==> config.mk <==
export PLATFORM = asap7
export DESIGN_NAME = uart_cmd_parser
export DESIGN_NICKNAME = d
export VERILOG_FILES = /design/src/rtl/uart_cmd_parser.sv
export SDC_FILE = /design/constraint.sdc
export NUM_CORES = 1
export LEC_CHECK = 0
export BUFFER_PORTS_ARGS = -buffer_cell BUFx2_ASAP7_75t_R
export CORE_ASPECT_RATIO = 1.25
export CORE_MARGIN = 1
export CORE_UTILIZATION = 59
export CORNER = TC
export DETAILED_ROUTE_END_ITERATION = 10
export PLACE_DENSITY = 0.81
export REMOVE_ABC_BUFFERS = 1
export SYNTH_ARGS = -nofsm -noshare
export SYNTH_HDL_FRONTEND = slang
export SYNTH_SLANG_ARGS = --single-unit
==> constraint.sdc <==
# times in ps, capacitances in fF
create_clock -name i_Clock -period 430 [get_ports i_Clock]
set_input_delay 0 -clock i_Clock [delete_from_list [all_inputs] [get_ports i_Clock]]
set_output_delay 0 -clock i_Clock [all_outputs]
set_load 1 [all_outputs]
==> src/rtl/uart_cmd_parser.sv <==
// rtl/uart_cmd_parser.sv - framed ASCII LED command parser between UART_RX and UART_TX
// Optional '?' status query frame is compiled in when CMD_QUERY_EN is defined.
module uart_cmd_parser #(
  parameter int CLKS_PER_TIMEOUT = 2500000
) (
  input  logic       i_Clock,
  input  logic       i_Reset,
  input  logic       i_RX_DV,
  input  logic [7:0] i_RX_Byte,
  input  logic       i_TX_Done,
  output logic       o_TX_DV,
  output logic [7:0] o_TX_Byte,
  output logic       o_LED_R_n,
  output logic       o_LED_G_n,
  output logic       o_LED_B_n,
  output logic       o_Overrun,
  output logic       o_Busy
);

  localparam int TW = $clog2(CLKS_PER_TIMEOUT);
  localparam logic [TW-1:0] TMO_LAST = TW'(CLKS_PER_TIMEOUT - 1);

  localparam logic [7:0] CH_R    = 8'h52;
  localparam logic [7:0] CH_G    = 8'h47;
  localparam logic [7:0] CH_B    = 8'h42;
  localparam logic [7:0] CH_0    = 8'h30;
  localparam logic [7:0] CH_1    = 8'h31;
  localparam logic [7:0] CH_CR   = 8'h0D;
  localparam logic [7:0] CH_LF   = 8'h0A;
  localparam logic [7:0] CH_OK   = 8'h4B;
  localparam logic [7:0] CH_ERR  = 8'h45;
  localparam logic [7:0] CH_QRY  = 8'h3F;

  typedef enum logic [2:0] {S_IDLE, S_ARG, S_TERM, S_SKIP, S_RESP} state_t;
  typedef enum logic [1:0] {SEL_R, SEL_G, SEL_B, SEL_Q} sel_t;

  state_t     state, state_n;
  sel_t       sel, rx_sel;
  logic       value;
  logic       led_r, led_g, led_b;
  logic [TW-1:0] tmo_cnt;
  logic [1:0] resp_idx;
  logic       tx_dv;
  logic [7:0] tx_byte;
  logic       overrun;

  logic       is_term, is_digit, is_letter, is_query;
  logic       load_resp, led_we, tmo_run, tmo_expired;
  logic [7:0] resp_char;

  assign is_term   = (i_RX_Byte == CH_CR) || (i_RX_Byte == CH_LF);
  assign is_digit  = (i_RX_Byte == CH_0)  || (i_RX_Byte == CH_1);
  assign is_letter = (i_RX_Byte == CH_R)  || (i_RX_Byte == CH_G) || (i_RX_Byte == CH_B);
`ifdef CMD_QUERY_EN
  assign is_query  = (i_RX_Byte == CH_QRY);
`else
  assign is_query  = 1'b0;
`endif

  always_comb begin
    rx_sel = SEL_R;
    case (i_RX_Byte)
      CH_G:    rx_sel = SEL_G;
      CH_B:    rx_sel = SEL_B;
      CH_QRY:  rx_sel = SEL_Q;
      default: rx_sel = SEL_R;
    endcase
  end

  assign tmo_expired = tmo_run && (tmo_cnt == TMO_LAST);

  always_comb begin
    state_n   = state;
    load_resp = 1'b0;
    resp_char = CH_OK;
    led_we    = 1'b0;
    tmo_run   = 1'b0;
    case (state)
      S_IDLE: begin
        if (i_RX_DV) begin
          if (is_letter)      state_n = S_ARG;
          else if (is_query)  state_n = S_TERM;
          else if (!is_term)  state_n = S_SKIP;
        end
      end
      S_ARG: begin
        tmo_run = 1'b1;
        if (i_RX_DV) begin
          if (is_digit) begin
            state_n = S_TERM;
          end else if (is_term) begin
            load_resp = 1'b1;
            resp_char = CH_ERR;
          end else begin
            state_n = S_SKIP;
          end
        end else if (tmo_expired) begin
          state_n = S_IDLE;
        end
      end
      S_TERM: begin
        tmo_run = 1'b1;
        if (i_RX_DV) begin
          if (is_term) begin
            load_resp = 1'b1;
            if (sel == SEL_Q) begin
              resp_char = CH_0 | {5'b0, led_b, led_g, led_r};
            end else begin
              led_we    = 1'b1;
              resp_char = CH_OK;
            end
          end else begin
            state_n = S_SKIP;
          end
        end else if (tmo_expired) begin
          state_n = S_IDLE;
        end
      end
      S_SKIP: begin
        tmo_run = 1'b1;
        if (i_RX_DV) begin
          if (is_term) begin
            load_resp = 1'b1;
            resp_char = CH_ERR;
          end
        end else if (tmo_expired) begin
          state_n = S_IDLE;
        end
      end
      S_RESP: begin
        if (i_TX_Done && (resp_idx == 2'd2)) state_n = S_IDLE;
      end
      default: state_n = S_IDLE;
    endcase
    if (load_resp) state_n = S_RESP;
  end

  always_ff @(posedge i_Clock or posedge i_Reset) begin
    if (i_Reset) state <= S_IDLE;
    else         state <= state_n;
  end

  always_ff @(posedge i_Clock or posedge i_Reset) begin
    if (i_Reset) begin
      sel      <= SEL_R;
      value    <= 1'b0;
      led_r    <= 1'b0;
      led_g    <= 1'b0;
      led_b    <= 1'b0;
      tmo_cnt  <= '0;
      resp_idx <= 2'd0;
      tx_dv    <= 1'b0;
      tx_byte  <= 8'h00;
      overrun  <= 1'b0;
    end else begin
      if (state == S_IDLE && i_RX_DV) sel <= rx_sel;
      if (state == S_ARG && i_RX_DV && is_digit) value <= i_RX_Byte[0];

      if (led_we) begin
        case (sel)
          SEL_R:   led_r <= value;
          SEL_G:   led_g <= value;
          SEL_B:   led_b <= value;
          default: ;
        endcase
      end

      // A byte arriving on the expiry cycle clears the counter and is processed normally.
      if (!tmo_run || i_RX_DV || tmo_expired) tmo_cnt <= '0;
      else                                    tmo_cnt <= tmo_cnt + TW'(1);

      if (state == S_RESP && i_RX_DV) overrun <= 1'b1;

      tx_dv <= 1'b0;
      if (load_resp) begin
        tx_dv    <= 1'b1;
        tx_byte  <= resp_char;
        resp_idx <= 2'd0;
      end else if (state == S_RESP && i_TX_Done && resp_idx != 2'd2) begin
        tx_dv    <= 1'b1;
        tx_byte  <= (resp_idx == 2'd0) ? CH_CR : CH_LF;
        resp_idx <= resp_idx + 2'd1;
      end
    end
  end

  assign o_TX_DV   = tx_dv;
  assign o_TX_Byte = tx_byte;
  assign o_LED_R_n = ~led_r;
  assign o_LED_G_n = ~led_g;
  assign o_LED_B_n = ~led_b;
  assign o_Overrun = overrun;
  assign o_Busy    = (state == S_RESP);

endmodule
=== After elaboration in Yosys (flattened, before gate mapping) ===
Cells that the tools add are included.

* Register bits after elaboration: 43
* Input port bits: 12
* Output and inout port bits: 14
* Logic and storage cells: 100

* Add/sub/neg operators: 2
* Equal/unequal tests: 21
* Multiplexer cells: 38
* Bitwise logic cells: 3
* Reduce and logical (&&, ||, !) cells: 25

{| class="wikitable"
|+ Operators with widths
! cell !! count
|-
| two-way mux 3 bit || 11
|-
| == test 8 x 6 -> 1 bit, second input constant || 3
|-
| == test 8 x 7 -> 1 bit, second input constant || 3
|-
| adder 22 x 1 -> 22 bit, second input constant || 1
|-
| == test 22 bit, second input constant || 1
|-
| two-way mux 22 bit || 1
|-
| two-way mux 7 bit || 3
|-
| case mux 7 bit (3 select lines) || 1
|-
| == test 8 x 4 -> 1 bit, second input constant || 2
|-
| two-way mux 4 bit || 4
|-
| two-way mux 8 bit || 2
|-
| case mux 3 bit (5 select lines) || 1
|-
| two-way mux 1 bit || 11
|-
| logical AND 1 bit || 8
|-
| == test 2 bit, second input constant || 3
|-
| == test 3 x 2 -> 1 bit, second input constant || 2
|-
| logical OR 1 bit || 6
|-
| inequality test 3 bit, second input constant || 2
|-
| case mux 2 bit (3 select lines) || 1
|-
| AND reduction 2 bit || 3
|-
| zero test 2 bit || 2
|-
| two-way mux 2 bit || 2
|-
| == test 3 x 1 -> 1 bit, second input constant || 1
|-
| == test 3 bit, second input constant || 1
|-
| 12 further kinds || 14
|}

=== Longest topological paths before layout ===
Gate-level depths: netlist of run 1.

* Depth in word-level cells: 8
* Gate-level depth with buffers: 7
* Gate-level depth less buffers: 7

=== Least setup slack after synthesis of run 1 ===
OpenSTA, ideal clock, no wires.

* Kind: reg2reg
* Start: register tmo_cnt[0]
* End: register tmo_cnt[21]
* Arrival: 337.1 ps
* Slack: 74.4 ps
* Cell stages (with the launch flop): 8
* Buffers on the path: 1
* Clock period less this slack: 355.6 ps
* Path through: DFFASRHQNx1 OR5x1 OR3x1 BUFx3 OR3x1 OR5x1 XOR2x2 AND2x4

* Cells in the longest elaborated chain, start to end: 4

{| class="wikitable"
|+ RTL lines
! element !! line !! text
|-
| start, declared || 41 || <nowiki>logic [TW-1:0] tmo_cnt;</nowiki>
|-
| start signal, assigned || 170 || <nowiki>else tmo_cnt <= tmo_cnt + TW'(1);</nowiki>
|-
| branches (longest 3 deep; another with adder 22 x 1 -> 22 bit) || n/a ||
|-
| two-way mux 22 bit (*) || 169 || <nowiki>if (!tmo_run || i_RX_DV || tmo_expired) tmo_cnt <= '0;</nowiki>
|}

Mark *: on every way between the ends.
A chain may end at the register's enable or synchronous reset.

=== Worst setup path after layout of run 1 ===
Ends and elaborated chain as after synthesis.

==> reports/metrics.csv, run 1 <==
stage,metric,value,unit
run_status,status,"finished, final reports clean",
sta,hold_ws,4.81,ps
synthesis,synthCells,244,
routing,postRouteWirelength,557,µm
critical_path,timing.critical_path.max_delay_family,simple AND/OR/NAND/NOR gates,
place,placed_cell_area,38.5,µm²
sta,fmax,2620,MHz
die,start_util,62.1,%
clocking,clkLatencyLatePin,55,ps
routing,detailroute.via_count,2424,
critical_path,worst_endpoint_data_arrival_time,425,ps
grt,global_route_wire_length_before_repair,978,µm
sta,timing_hold_violations_final,0,
power,power_density,6280,nW/µm²
grt,groute.layer.m3.usage,15.6,%
critical_path,critical_path_required,473,ps
power,max-vdd-ir-drop,1560,µV
place,dp_worst_setup_slack,56.1,ps
final_layout,post_route_cells_drive_above_1_share,25.8,%
run,max_cap_violations,0,
critical_path,critical_path.cell_chain,OR5x1 > OR3x1 > OR3x1 > OR5x1 > XOR2x2 > AND2x4,
die,floorplan.die.width,8.76,µm
routing,drt_first_iter_violations,90,
critical_path,worstPathMaxFanout,8,
routing,amount_of_wire_on_m3_after_detailed_routing,269,µm
synthesis,mappedNetlistArea,33.7,µm²
synthesis,ys_dominant_reg_cell,DFFASRHQNx1,
routing,drt_pre_antenna_iters,4,
power,power.internal,0.000155,W
clocking,tritoncts_num_sinks,41,
grt,globalRoute.totalOverflow,0,
routing,drc,0,
synthesis,synth.ff_latch_count,41,
critical_path,worst_path_largest_cell_delay,84,ps
final_layout,n_antenna_cell,0,
final_layout,layout.core_utilization,74.2,%
clocking,root_buffer,BUFx2,
routing,postRouteAntennaNets,0,
clocking,clkSlewWorstSetupHoldPaths,39,ps
routing,wl_m2,212,µm
synthesis,async_flop_share,100,%
synthesis,synth.yosys.warnings,1,
grt,grt_start_max_net_pins,23,
sta,max-slew-margin-rel,43.5,%
critical_path,critPathLaunchType,flop,
critical_path,crit_path_top_delay_cell,DFFASRHQNx1,
worst_hold_path,min_path_type,in2reg,
grt,track_usage,8.07,%
critical_path,endpoint_kind,flop,
clocking,cts-resized-gates,0,
synthesis,synth-seq-area-share,46.2,%
die,rows,30,
critical_path,cp.buffers_inverters,0,
power,switching_share,38.5,%
sta,actual_slew_at_the_worst_max_slew_pin,181,ps
die,io_pins,26,
die,core-area,54.2,µm²
place,place.gp.congestion,0.529,
sta,timing.final.crit_share,88.7,%
routing,m4_length,59,µm
critical_path,crit_type,reg2reg,
power,combinationalPowerShare,34.1,%
sta,unrepaired_setup_endpoints_after_global_routing,false,
final_layout,layout-area-overhead-vs-synth,19.6,%
grt,grt.m4_usage,2.78,%
power,pwr-share-seq,42.5,%
final_layout,finalInstanceArea,40.3,µm²
grt,global_route.peak_usage_layer,M2,
synthesis,netlist-cell-type-count,33,
clocking,buffer_depth_of_the_longest_clock_path,2,
sta,setup_viol,0,
routing,wl_per_cell,1.45,µm
place,dp.final_hpwl,425,µm
power,total_switching_power,0.0000973,W
clocking,cts_max_level,2,
grt,grt.m2_usage,18.8,%
routing,number_of_vias_per_cell_after_detailed_routing,6.30,
power,power_leakage,27.6,nW
place,io_buffer_count,24,
sta,drv_slew,0,
sta,finalWorstPathRequiredPeriod,381,ps
synthesis,syn_avg_cell_area,0.138,µm²
die,design.die.area,91.5,µm²
grt,first_global_vias,2239,
power,power_frac_clock,23.4,%
sta,finClkSkew,5.12,ps
die,chipHeight,10.4,µm
clocking,tritoncts,done,
sta,totalNegativeSetupSlack,0,ps
final_layout,finalNetCount,336,
clocking,cts_inserted_buffers,5,
sta,layout_setup_ws,48.8,ps
-- power groups by stage --
stage | clock network, W | logic (W) | registers (W)
CTS | 0.0000600 | 0.0000859 | 0.000107
floorplan | 0 | 0.0000693 | 0.000108
global placement | 0 | 0.0000815 | 0.000110
detailed placement | 0 | 0.0000821 | 0.000110
finish | 0.0000591 | 0.0000863 | 0.000107
global route | 0.0000635 | 0.0000908 | 0.000108
-- cells by family after synthesis --
group,after synthesis,share of synthesized area [%]
compound gates,36,12.4
xor+xnor,6,2.90
buf+inv,42,6.02
flops,41,46.2
other cells,2,0.260
simple gates,117,32.3
-- per-stage QoR --
step	power, W	instances
after detailed placement	0.000192	363
after global placement	0.000191	363
after floorplan	0.000177	278
after CTS	0.000253	385
after global routing	0.000263	385
final	0.000253	385
-- routing by layer --
layer,share of wire [%],vias up
M1,-,962
M2,38,1288
M3,48,156
M4,11,18
M5,2.9,0
M6,0,0
M7,0,-
-- worst register-to-register path, stage delays in order, from the launching register on --
cell	delay [ps]
DFFASRHQNx1	84
OR5x1	66
OR3x1	58
OR3x1	55
OR5x1	54
XOR2x2	36
AND2x4	18
-- layout make-up --
type	count	area [µm²]
Clock buffer	6	0.539
Clock inverter	2	0.160
Fill cell	308	14.0
Inverter	36	1.57
Multi-Input combinational cell	159	16.0
Sequential cell	41	15.5
Tap cell	60	1.75
Tie cell	42	1.84
Timing Repair Buffer	39	2.86
-- cell usage after synthesis (2+ instances only) --
cell	number	area, µm²
OAI21x1	5	0.583
AO221x1	2	0.292
OR3x1	14	1.22
AND3x1	24	2.10
OR4x1	14	1.43
AO32x1	3	0.350
OA211x2	2	0.233
INVx1	36	1.57
AND2x2	11	0.962
AO21x1	7	0.612
OR5x1	5	0.583
OA22x2	2	0.292
XOR2x2	4	0.642
NAND2x1	21	1.84
BUFx2	5	0.365
OR2x2	9	0.787
AOI21x1	5	0.583
OA21x2	6	0.612
AND4x1	8	0.816
NOR2x1	8	0.700
DFFASRHQNx1	41	15.5
-- sequential cells by signal, summed over array words and instances, names as in the netlist, 2 cells and up --
name / flops
sel: 2
tmo_cnt: 22
state: 3
o_TX_Byte: 6
resp_idx: 2
-- worst paths after layout --
| path | to | cells after the start | slack, ps | startpoint |
|---|---|---|---|---|
| worst max register to register | tmo_cnt[21]$_DFF_PP0_ | 6 | 49 | tmo_cnt[0]$_DFF_PP0_ |
| worst min-delay path | sel[0]$_DFFE_PP0P_ | 5 | 5 | i_RX_Byte[3] |
| min in group asynchronous | tmo_cnt[11]$_DFF_PP0_ | 4 | 15 | i_Reset |
| worst max-delay path | tmo_cnt[21]$_DFF_PP0_ | 6 | 49 | tmo_cnt[0]$_DFF_PP0_ |
| max in group asynchronous | tmo_cnt[19]$_DFF_PP0_ | 5 | 309 | i_Reset |
| worst min register to register | o_TX_Byte[3]$_DFFE_PP0P_ | 1 | 56 | o_TX_Byte[3]$_DFFE_PP0P_ |
-- placed cells by master (no fill, tap or decap), drive strengths merged, types with 2 or more instances in the layout --
cell type | synthesis | layout
XNOR2 | 2 | 2
NAND2 | 21 | 21
OR3 | 14 | 14
OR2 | 9 | 9
AND2 | 12 | 12
OR5 | 5 | 5
AO21 | 7 | 7
OA22 | 2 | 2
DFFASRHQN | 41 | 41
INV | 36 | 38
AND3 | 24 | 24
AO221 | 2 | 2
TIEHI | 1 | 41
AO32 | 3 | 3
NOR2 | 8 | 8
OAI21 | 5 | 5
OR4 | 14 | 14
BUF | 6 | 45
AOI21 | 5 | 5
AND4 | 8 | 8
OA21 | 6 | 6
XOR2 | 4 | 4
OA211 | 2 | 2
-- repair_timing --
item                                    4_1_cts  5_1_grt
endpoints found under the hold margin        28        0
setup buffers                                 0        0
endpoints found under the setup margin        0        0
hold buffers                                 14        0
(Power assumes the default switching activity.)
==> run 2, diff against run 1 <==
--- a/config.mk
+++ b/config.mk
@@ -5,7 +5,7 @@
 export SDC_FILE = /design/constraint.sdc
 export NUM_CORES = 1
 export LEC_CHECK = 0
-export BUFFER_PORTS_ARGS = -buffer_cell BUFx2_ASAP7_75t_R
+export BUFFER_PORTS_ARGS = -buffer_cell BUFx4_ASAP7_75t_R
 export CORE_ASPECT_RATIO = 1.25
 export CORE_MARGIN = 1
 export CORE_UTILIZATION = 59
==> constraint.sdc (replaced) <==
# times in ps, capacitances in fF
create_clock -name i_Clock -period 430 [get_ports i_Clock]
set_input_delay 0 -clock i_Clock [delete_from_list [all_inputs] [get_ports i_Clock]]
set_output_delay 0 -clock i_Clock [all_outputs]
set_load 2 [all_outputs]
==> run 2 against run 1 <==
Against the previous run: cell count shrank 1.0%; combinational power grew 4.6%; sequential cell count is the same; via count shrank 0.58%; worst setup slack gained 1.2 ps; final area grew 0.98%; sequential power is essentially flat; critical path type unchanged; highest routed layer unchanged.
==> reports/metrics.csv, run 2 (synthesized netlist as in run 1, its figures left out) <==
stage,metric,value,unit,change
run_status,status,"finished, final reports clean",,
place,place.gp.congestion,0.517,,-2.3%
power,power,0.000256,W,+1.3%
final_layout,layout-area-overhead-vs-synth,20.8,%,
clocking,clkLatencyLatePin,54,ps,about the same
run,max_cap_violations,0,,unchanged
clocking,postCtsSetupBuffers,0,,unchanged
final_layout,finalNetCount,332,,-1.2%
clocking,cts_inserted_buffers,5,,unchanged
sta,drv_slew,0,,unchanged
final_layout,number_of_flip_flops_under_the_largest_register_name,22,,unchanged
critical_path,worst_endpoint_data_arrival_time,422,ps,-3 ps
place,dp.final_hpwl,416,µm,-2.0%
die,floorplan.die.width,8.76,µm,unchanged
place,io_buffer_count,24,,unchanged
die,design.die.area,91.5,µm²,unchanged
routing,m4_length,51,µm,-14%
sta,finalWorstPathRequiredPeriod,380,ps,-1.21 ps
routing,postRouteWirelength,552,µm,-0.90%
die,io_pins,26,,unchanged
grt,global_route_wire_length_before_repair,973,µm,-0.51%
final_layout,layout.area.seq,15.5,µm²,unchanged
final_layout,layoutNonFillerInstCount,381,,-1.0%
routing,drc,0,,unchanged
die,chipHeight,10.4,µm,unchanged
sta,finClkSkew,4.64,ps,-0.483 ps
die,core-area,54.2,µm²,unchanged
routing,wl_m2,206,µm,-2.8%
final_layout,multi_input_comb_area,16.0,µm²,unchanged
sta,fmax,2630,MHz,+0.32%
clocking,buffer_depth_of_the_longest_clock_path,2,,unchanged
routing,wl_per_cell,1.45,µm,+0.14%
routing,postRouteAntennaNets,0,,unchanged
sta,setup_viol,0,,unchanged
routing,drt_pre_antenna_iters,4,,unchanged
grt,track_usage,8.02,%,-0.046 points
sta,max-slew-margin-rel,61.8,%,+18 points
critical_path,critPathLaunchType,flop,,
place,placed_cells,363,,unchanged
sta,unrepaired_setup_endpoints_after_global_routing,false,,
critical_path,critical_path_required,472,ps,-2 ps
critical_path,crit_type,reg2reg,,
routing,number_of_vias_per_cell_after_detailed_routing,6.33,,+0.47%
routing,amount_of_wire_on_m3_after_detailed_routing,279,µm,+3.7%
sta,actual_slew_at_the_worst_max_slew_pin,122,ps,-58.7 ps
clocking,cts_max_level,2,,unchanged
grt,grt_start_max_net_pins,42,,+83%
clocking,cts-resized-gates,0,,unchanged
power,power_leakage,28.8,nW,+4.5%
sta,timing_hold_violations_final,0,,unchanged
clocking,tritoncts,done,,
final_layout,top_register,tmo_cnt,,
critical_path,endpoint_kind,flop,,
grt,globalRoute.totalOverflow,0,,unchanged
clocking,root_buffer,BUFx2,,
worst_hold_path,min_path_type,in2reg,,
die,start_util,62.1,%,unchanged
sta,hold_ws,2.27,ps,-2.55 ps
final_layout,layout.cells.most_common_list,"DFFASRHQNx1 (41), TIEHIx1 (41), INVx1 (36)",,
power,power_density,6300,nW/µm²,+0.31%
final_layout,number_of_filler_instances_in_the_final_layout,297,,-3.6%
routing,detailroute.via_count,2410,,-0.58%
die,rows,30,,unchanged
clocking,clkSlewWorstSetupHoldPaths,36,ps,-2 ps
critical_path,worstPathMaxFanout,8,,unchanged
final_layout,post_route_cells_drive_above_1_share,24.9,%,-0.92 points
routing,drt_first_iter_violations,77,,-14%
clocking,tritoncts_num_sinks,41,,unchanged
final_layout,n_antenna_cell,0,,unchanged
sta,timing.final.crit_share,88.4,%,-0.28 points
power,max-vdd-ir-drop,1910,µV,+23%
sta,totalNegativeSetupSlack,0,ps,unchanged
grt,first_global_vias,2206,,-1.5%
[run 2: report_power, final]
part	internal (W)	total, W	switching, W
combinational	0.0000444	0.0000903	0.0000458
clock	0.0000229	0.0000586	0.0000357
sequential	0.0000918	0.000107	0.0000154
total	0.000159	0.000256	0.0000969
[run 2: final timing paths]
check / endpoint / slack (ps) / start / depth (start not counted)
min reg2reg: o_TX_Byte[6]$_DFFE_PP0P_ / 55 / o_TX_Byte[6]$_DFFE_PP0P_ / 1
min: sel[0]$_DFFE_PP0P_ / 2 / i_RX_Byte[1] / 4
max: tmo_cnt[21]$_DFF_PP0_ / 50 / tmo_cnt[0]$_DFF_PP0_ / 6
max in group asynchronous: o_TX_Byte[3]$_DFFE_PP0P_ / 389 / i_Reset / 4
min in group asynchronous: tmo_cnt[12]$_DFF_PP0_ / 6 / i_Reset / 4
max reg2reg: tmo_cnt[21]$_DFF_PP0_ / 50 / tmo_cnt[0]$_DFF_PP0_ / 6
[run 2: metal layers]
metal	share of wire (%)	GRT usage (%)
M2	37	19.4
M3	51	15.4
M4	9.2	2.28
M5	2.7	2.50
M6	0	0
M7	0	0
[run 2: area by class of cell]
class | instances | share of cell area [%]
clock buffers | 7 | 1.51
clock inverters | 1 | 0.179
inverters | 36 | 3.87
multi-input cells | 159 | 39.4
flip-flops and latches | 41 | 38.2
well taps | 60 | 4.30
tie cells | 42 | 4.52
repair buffers | 35 | 8.03
[run 2: metrics by stage]
step / worst slack (ps) / area [µm²] / utilization [%]
after detailed placement: 56.5 / 39.2 / 72.4
after global routing: 39.4 / 40.7 / 75.0
after global placement: 60.9 / 39.2 / 72.4
final: 50.0 / 40.7 / 75.0
after CTS: 51.5 / 40.7 / 75.0
after floorplan: 73.0 / 35.0 / -
[run 2: what timing repair did]
action                                  4_1_cts  5_1_grt
hold buffers                                 10        0
endpoints found under the setup margin        0        0
hold endpoints to repair                     46        0
[run 2: critical path, cell delays in order, from the launching register on]
cell	delay, ps
DFFASRHQNx1	83
OR5x1	65
OR3x1	57
OR3x1	54
OR5x1	54
XOR2x2	36
AND2x4	18
==> run 3, diff against run 2 <==
--- a/config.mk
+++ b/config.mk
@@ -5,14 +5,16 @@
 export SDC_FILE = /design/constraint.sdc
 export NUM_CORES = 1
 export LEC_CHECK = 0
+export ABC_AREA = 1
 export BUFFER_PORTS_ARGS = -buffer_cell BUFx4_ASAP7_75t_R
 export CORE_ASPECT_RATIO = 1.25
 export CORE_MARGIN = 1
-export CORE_UTILIZATION = 59
+export CORE_UTILIZATION = 60
 export CORNER = TC
 export DETAILED_ROUTE_END_ITERATION = 10
-export PLACE_DENSITY = 0.81
+export PLACE_DENSITY = 0.82
 export REMOVE_ABC_BUFFERS = 1
+export SKIP_CTS_REPAIR_TIMING = 1
 export SYNTH_ARGS = -nofsm -noshare
 export SYNTH_HDL_FRONTEND = slang
 export SYNTH_SLANG_ARGS = --single-unit
==> run 3 against run 2 <==
Against the previous run: hold slack better by 2.7 ps; die area grew 9.7%; fmax rose by 14%; sequential share of layout area is 4.1 points lower; clock power rose by 17%; critical endpoint is now tmo_cnt[17]$_DFF_PP0_; final area rose by 12%; total power up 18%; combinational power grew 30%; count of clock-buffer cells in the layout did not move; area after synthesis rose by 14%.
==> reports/metrics.csv, run 3 <==
stage,metric,value,unit,change
worst_hold_path,hold_path_depth,4,,unchanged
final_layout,n_antenna_cell,0,,unchanged
die,design.die.area,100,µm²,+9.7%
synthesis,yosys.cell_count.top_type,INVx1,,
worst_hold_path,hold_path.startpoint,i_TX_Done,,
synthesis,yosysTopAreaCellShare,40.4,%,-5.8 points
clocking,cts_max_level,2,,unchanged
synthesis,syn_avg_cell_area,0.127,µm²,-8.0%
clocking,root_buffer,BUFx2,,
clocking,tritoncts,done,,
die,chipHeight,11.0,µm,+4.8%
die,floorplan.die.width,9.16,µm,+4.6%
clocking,clkLatencyLatePin,56,ps,+2 ps
sta,timing_hold_violations_final,0,,unchanged
routing,drc,0,,unchanged
sta,setup_viol,0,,unchanged
synthesis,netlist-cell-type-count,30,,-9.1%
routing,postRouteAntennaNets,0,,unchanged
die,rows,32,,+6.7%
clocking,cts_inserted_buffers,5,,unchanged
run,max_cap_violations,0,,unchanged
synthesis,async_flop_share,100,%,unchanged
clocking,tritoncts_num_sinks,41,,unchanged
routing,drt_first_iter_violations,36,,-53%
clocking,clkSlewWorstSetupHoldPaths,40,ps,+4 ps
synthesis,synth.yosys.warnings,1,,unchanged
sta,finalWorstPathRequiredPeriod,332,ps,-47.6 ps
sta,finClkSkew,6.90,ps,+2.26 ps
synthesis,mappedNetlistArea,38.5,µm²,+14%
power,power_leakage,32.9,nW,+14%
grt,first_global_vias,2525,,+14%
sta,max-slew-margin-rel,62.2,%,+0.39 points
routing,wl_per_cell,1.38,µm,-4.6%
place,io_buffer_count,24,,unchanged
grt,globalRoute.totalOverflow,0,,unchanged
die,io_pins,26,,unchanged
sta,fmax,3010,MHz,+14%
critical_path,r2r.worst_path.cells,8,,+2
place,dp.final_hpwl,475,µm,+14%
synthesis,synth-simple-area-share,35.4,%,+3.1 points
synthesis,ys_dominant_reg_cell,DFFASRHQNx1,,
worst_hold_path,min_path_type,in2reg,,
grt,grt_start_max_net_pins,42,,unchanged
sta,drv_slew,0,,unchanged
critical_path,critical_path_required,470,ps,about the same
clocking,buffer_depth_of_the_longest_clock_path,2,,unchanged
critical_path,regToRegStartpoint,state[0]$_DFFE_PP0P_,,
final_layout,layout_commonest_cell,INVx1,,
critical_path,startpoint,state[0]$_DFFE_PP0P_,,
sta,hold_ws,4.95,ps,+2.69 ps
synthesis,yosys-top-cells-area,"DFFASRHQNx1 (40%), NOR2x1 (9.8%), NAND2x1 (8.4%), AND3x1 (6.1%), INVx1 (5.7%)",,
sta,actual_slew_at_the_worst_max_slew_pin,121,ps,-1.24 ps
power,power_density,6610,nW/µm²,+5.1%
synthesis,synth_largest_area_cell,DFFASRHQNx1,,
routing,postRouteWirelength,614,µm,+11%
synthesis,synth_compound_area_share,14.2,%,+1.8 points
critical_path,endpoint_kind,flop,,
synthesis,synth_cell_count_leaders,"INVx1 (50), NOR2x1 (43), DFFASRHQNx1 (41), NAND2x1 (37), AND3x1 (27)",,
synthesis,synth.ff_latch_count,41,,unchanged
critical_path,critPathLaunchType,flop,,
final_layout,number_of_flip_flops_under_the_largest_register_name,22,,unchanged
synthesis,synthAdderAreaFrac,0,%,unchanged
routing,detailroute.via_count,2590,,+7.5%
sta,timing.final.crit_share,77.3,%,-11 points
grt,track_usage,7.87,%,-0.16 points
die,core-area,61.6,µm²,+14%
critical_path,crit_type,reg2reg,,
final_layout,layout-area-overhead-vs-synth,18.6,%,
sta,unrepaired_setup_endpoints_after_global_routing,false,,
place,place.gp.congestion,0.531,,+2.7%
final_layout,post_route_cells_drive_above_1_share,21.1,%,-3.9 points
final_layout,finalNetCount,391,,+18%
power,max-vdd-ir-drop,1950,µV,+2.1%
run_status,status,"finished, final reports clean",,
synthesis,synthCells,303,,+24%
synthesis,synth-seq-area-share,40.4,%,-5.8 points
die,start_util,62.5,%,+0.38 points
critical_path,worst_endpoint_data_arrival_time,373,ps,-49 ps
final_layout,layout.cells.most_common_list,"INVx1 (50), NOR2x1 (43), DFFASRHQNx1 (41), TIEHIx1 (41), NAND2x1 (37)",,
synthesis,synth-xor-area-share,1.67,%,-1.2 points
synthesis,main_combinational_cell_family_by_area_after_synthesis,simple AND/OR/NAND/NOR gates,,
sta,totalNegativeSetupSlack,0,ps,unchanged
routing,drt_pre_antenna_iters,4,,unchanged
critical_path,worstPathMaxFanout,16,,+8
grt,global_route_wire_length_before_repair,1050,µm,+7.7%
final_layout,top_register,tmo_cnt,,
routing,number_of_vias_per_cell_after_detailed_routing,5.83,,-7.8%
[run 3: changes by cell type after synthesis, moves of 6 or more]
cell     before  now
OR2x2         9    1
NAND2x1      21   37
NOR2x1        8   43
OAI21x1       5   14
AOI21x1       5   17
OR3x1        14    4
INVx1        36   50
OR4x1        14    2
AND2x2       11   18
AND4x1        8    2
[run 3: layout make-up]
cell class                 instances  area (µm²)
multi-input combinational        199        19.7
fill                             322        16.0
sequential                        41        15.5
timing repair buffer              37        3.41
inverter                          53        2.38
tap                               64        1.87
tie                               42        1.84
clock buffer                       7       0.744
clock inverter                     1       0.102
[run 3: where the power goes]
group | internal, W | switching (W) | leakage (nW)
Clock | 0.0000308 | 0.0000380 | 1.01
Sequential | 0.0000979 | 0.0000180 | 6.48
Combinational | 0.0000498 | 0.0000672 | 25.4
Total | 0.000178 | 0.000123 | 32.9
[run 3: per-stage QoR]
step | cells | utilization, % | cell area [µm²] | worst slack (ps) | total power [W]
global route | 444 | 74.1 | 45.6 | 86.6 | 0.000313
CTS | 432 | 72.6 | 44.7 | 102 | 0.000297
global placement | 424 | 71.3 | 43.9 | 120 | 0.000229
floorplan | 335 | - | 39.5 | 134 | 0.000207
detailed placement | 424 | 71.3 | 43.9 | 111 | 0.000230
finish | 444 | 74.1 | 45.6 | 97.6 | 0.000302
[run 3: per-layer routing]
| metal | routed length, µm | global-route usage [%] | share of wire, % | up-vias |
|---|---|---|---|---|
| M5 | 22 | 2.76 | 3.6 | 0 |
| M2 | 201 | 14.9 | 33 | 1394 |
| M4 | 44 | 2.08 | 7.2 | 22 |
| M3 | 345 | 18.2 | 56 | 116 |
| M6 | 0 | 0 | 0 | 0 |
| M1 | - | - | - | 1058 |
| M7 | 0 | 0 | 0 | - |
[run 3: worst max-delay path: stages (launching register included)]
cell	delay, ps
DFFASRHQNx1	88
INVx1	27
OAI21x1	28
NOR2x1	19
NAND2x1	22
OA21x2	58
INVx2	36
NOR2x1	16
AND2x2	21
[run 3: worst paths after layout]
kind                       slack, ps                        to
max                               98     tmo_cnt[17]$_DFF_PP0_
min                                5         o_TX_DV$_DFF_PP0_
max reg2reg                       98     tmo_cnt[17]$_DFF_PP0_
min reg2reg                       53  o_TX_Byte[1]$_DFFE_PP0P_
max in group asynchronous        391         led_b$_DFFE_PP0P_
min in group asynchronous          5     o_Overrun$_DFFE_PP0P_
[run 3: cell families after synthesis]
group / count (synthesis)
compound gates: 49
simple gates: 146
other cells: 2
xor+xnor: 4
buf+inv: 61
flops: 41
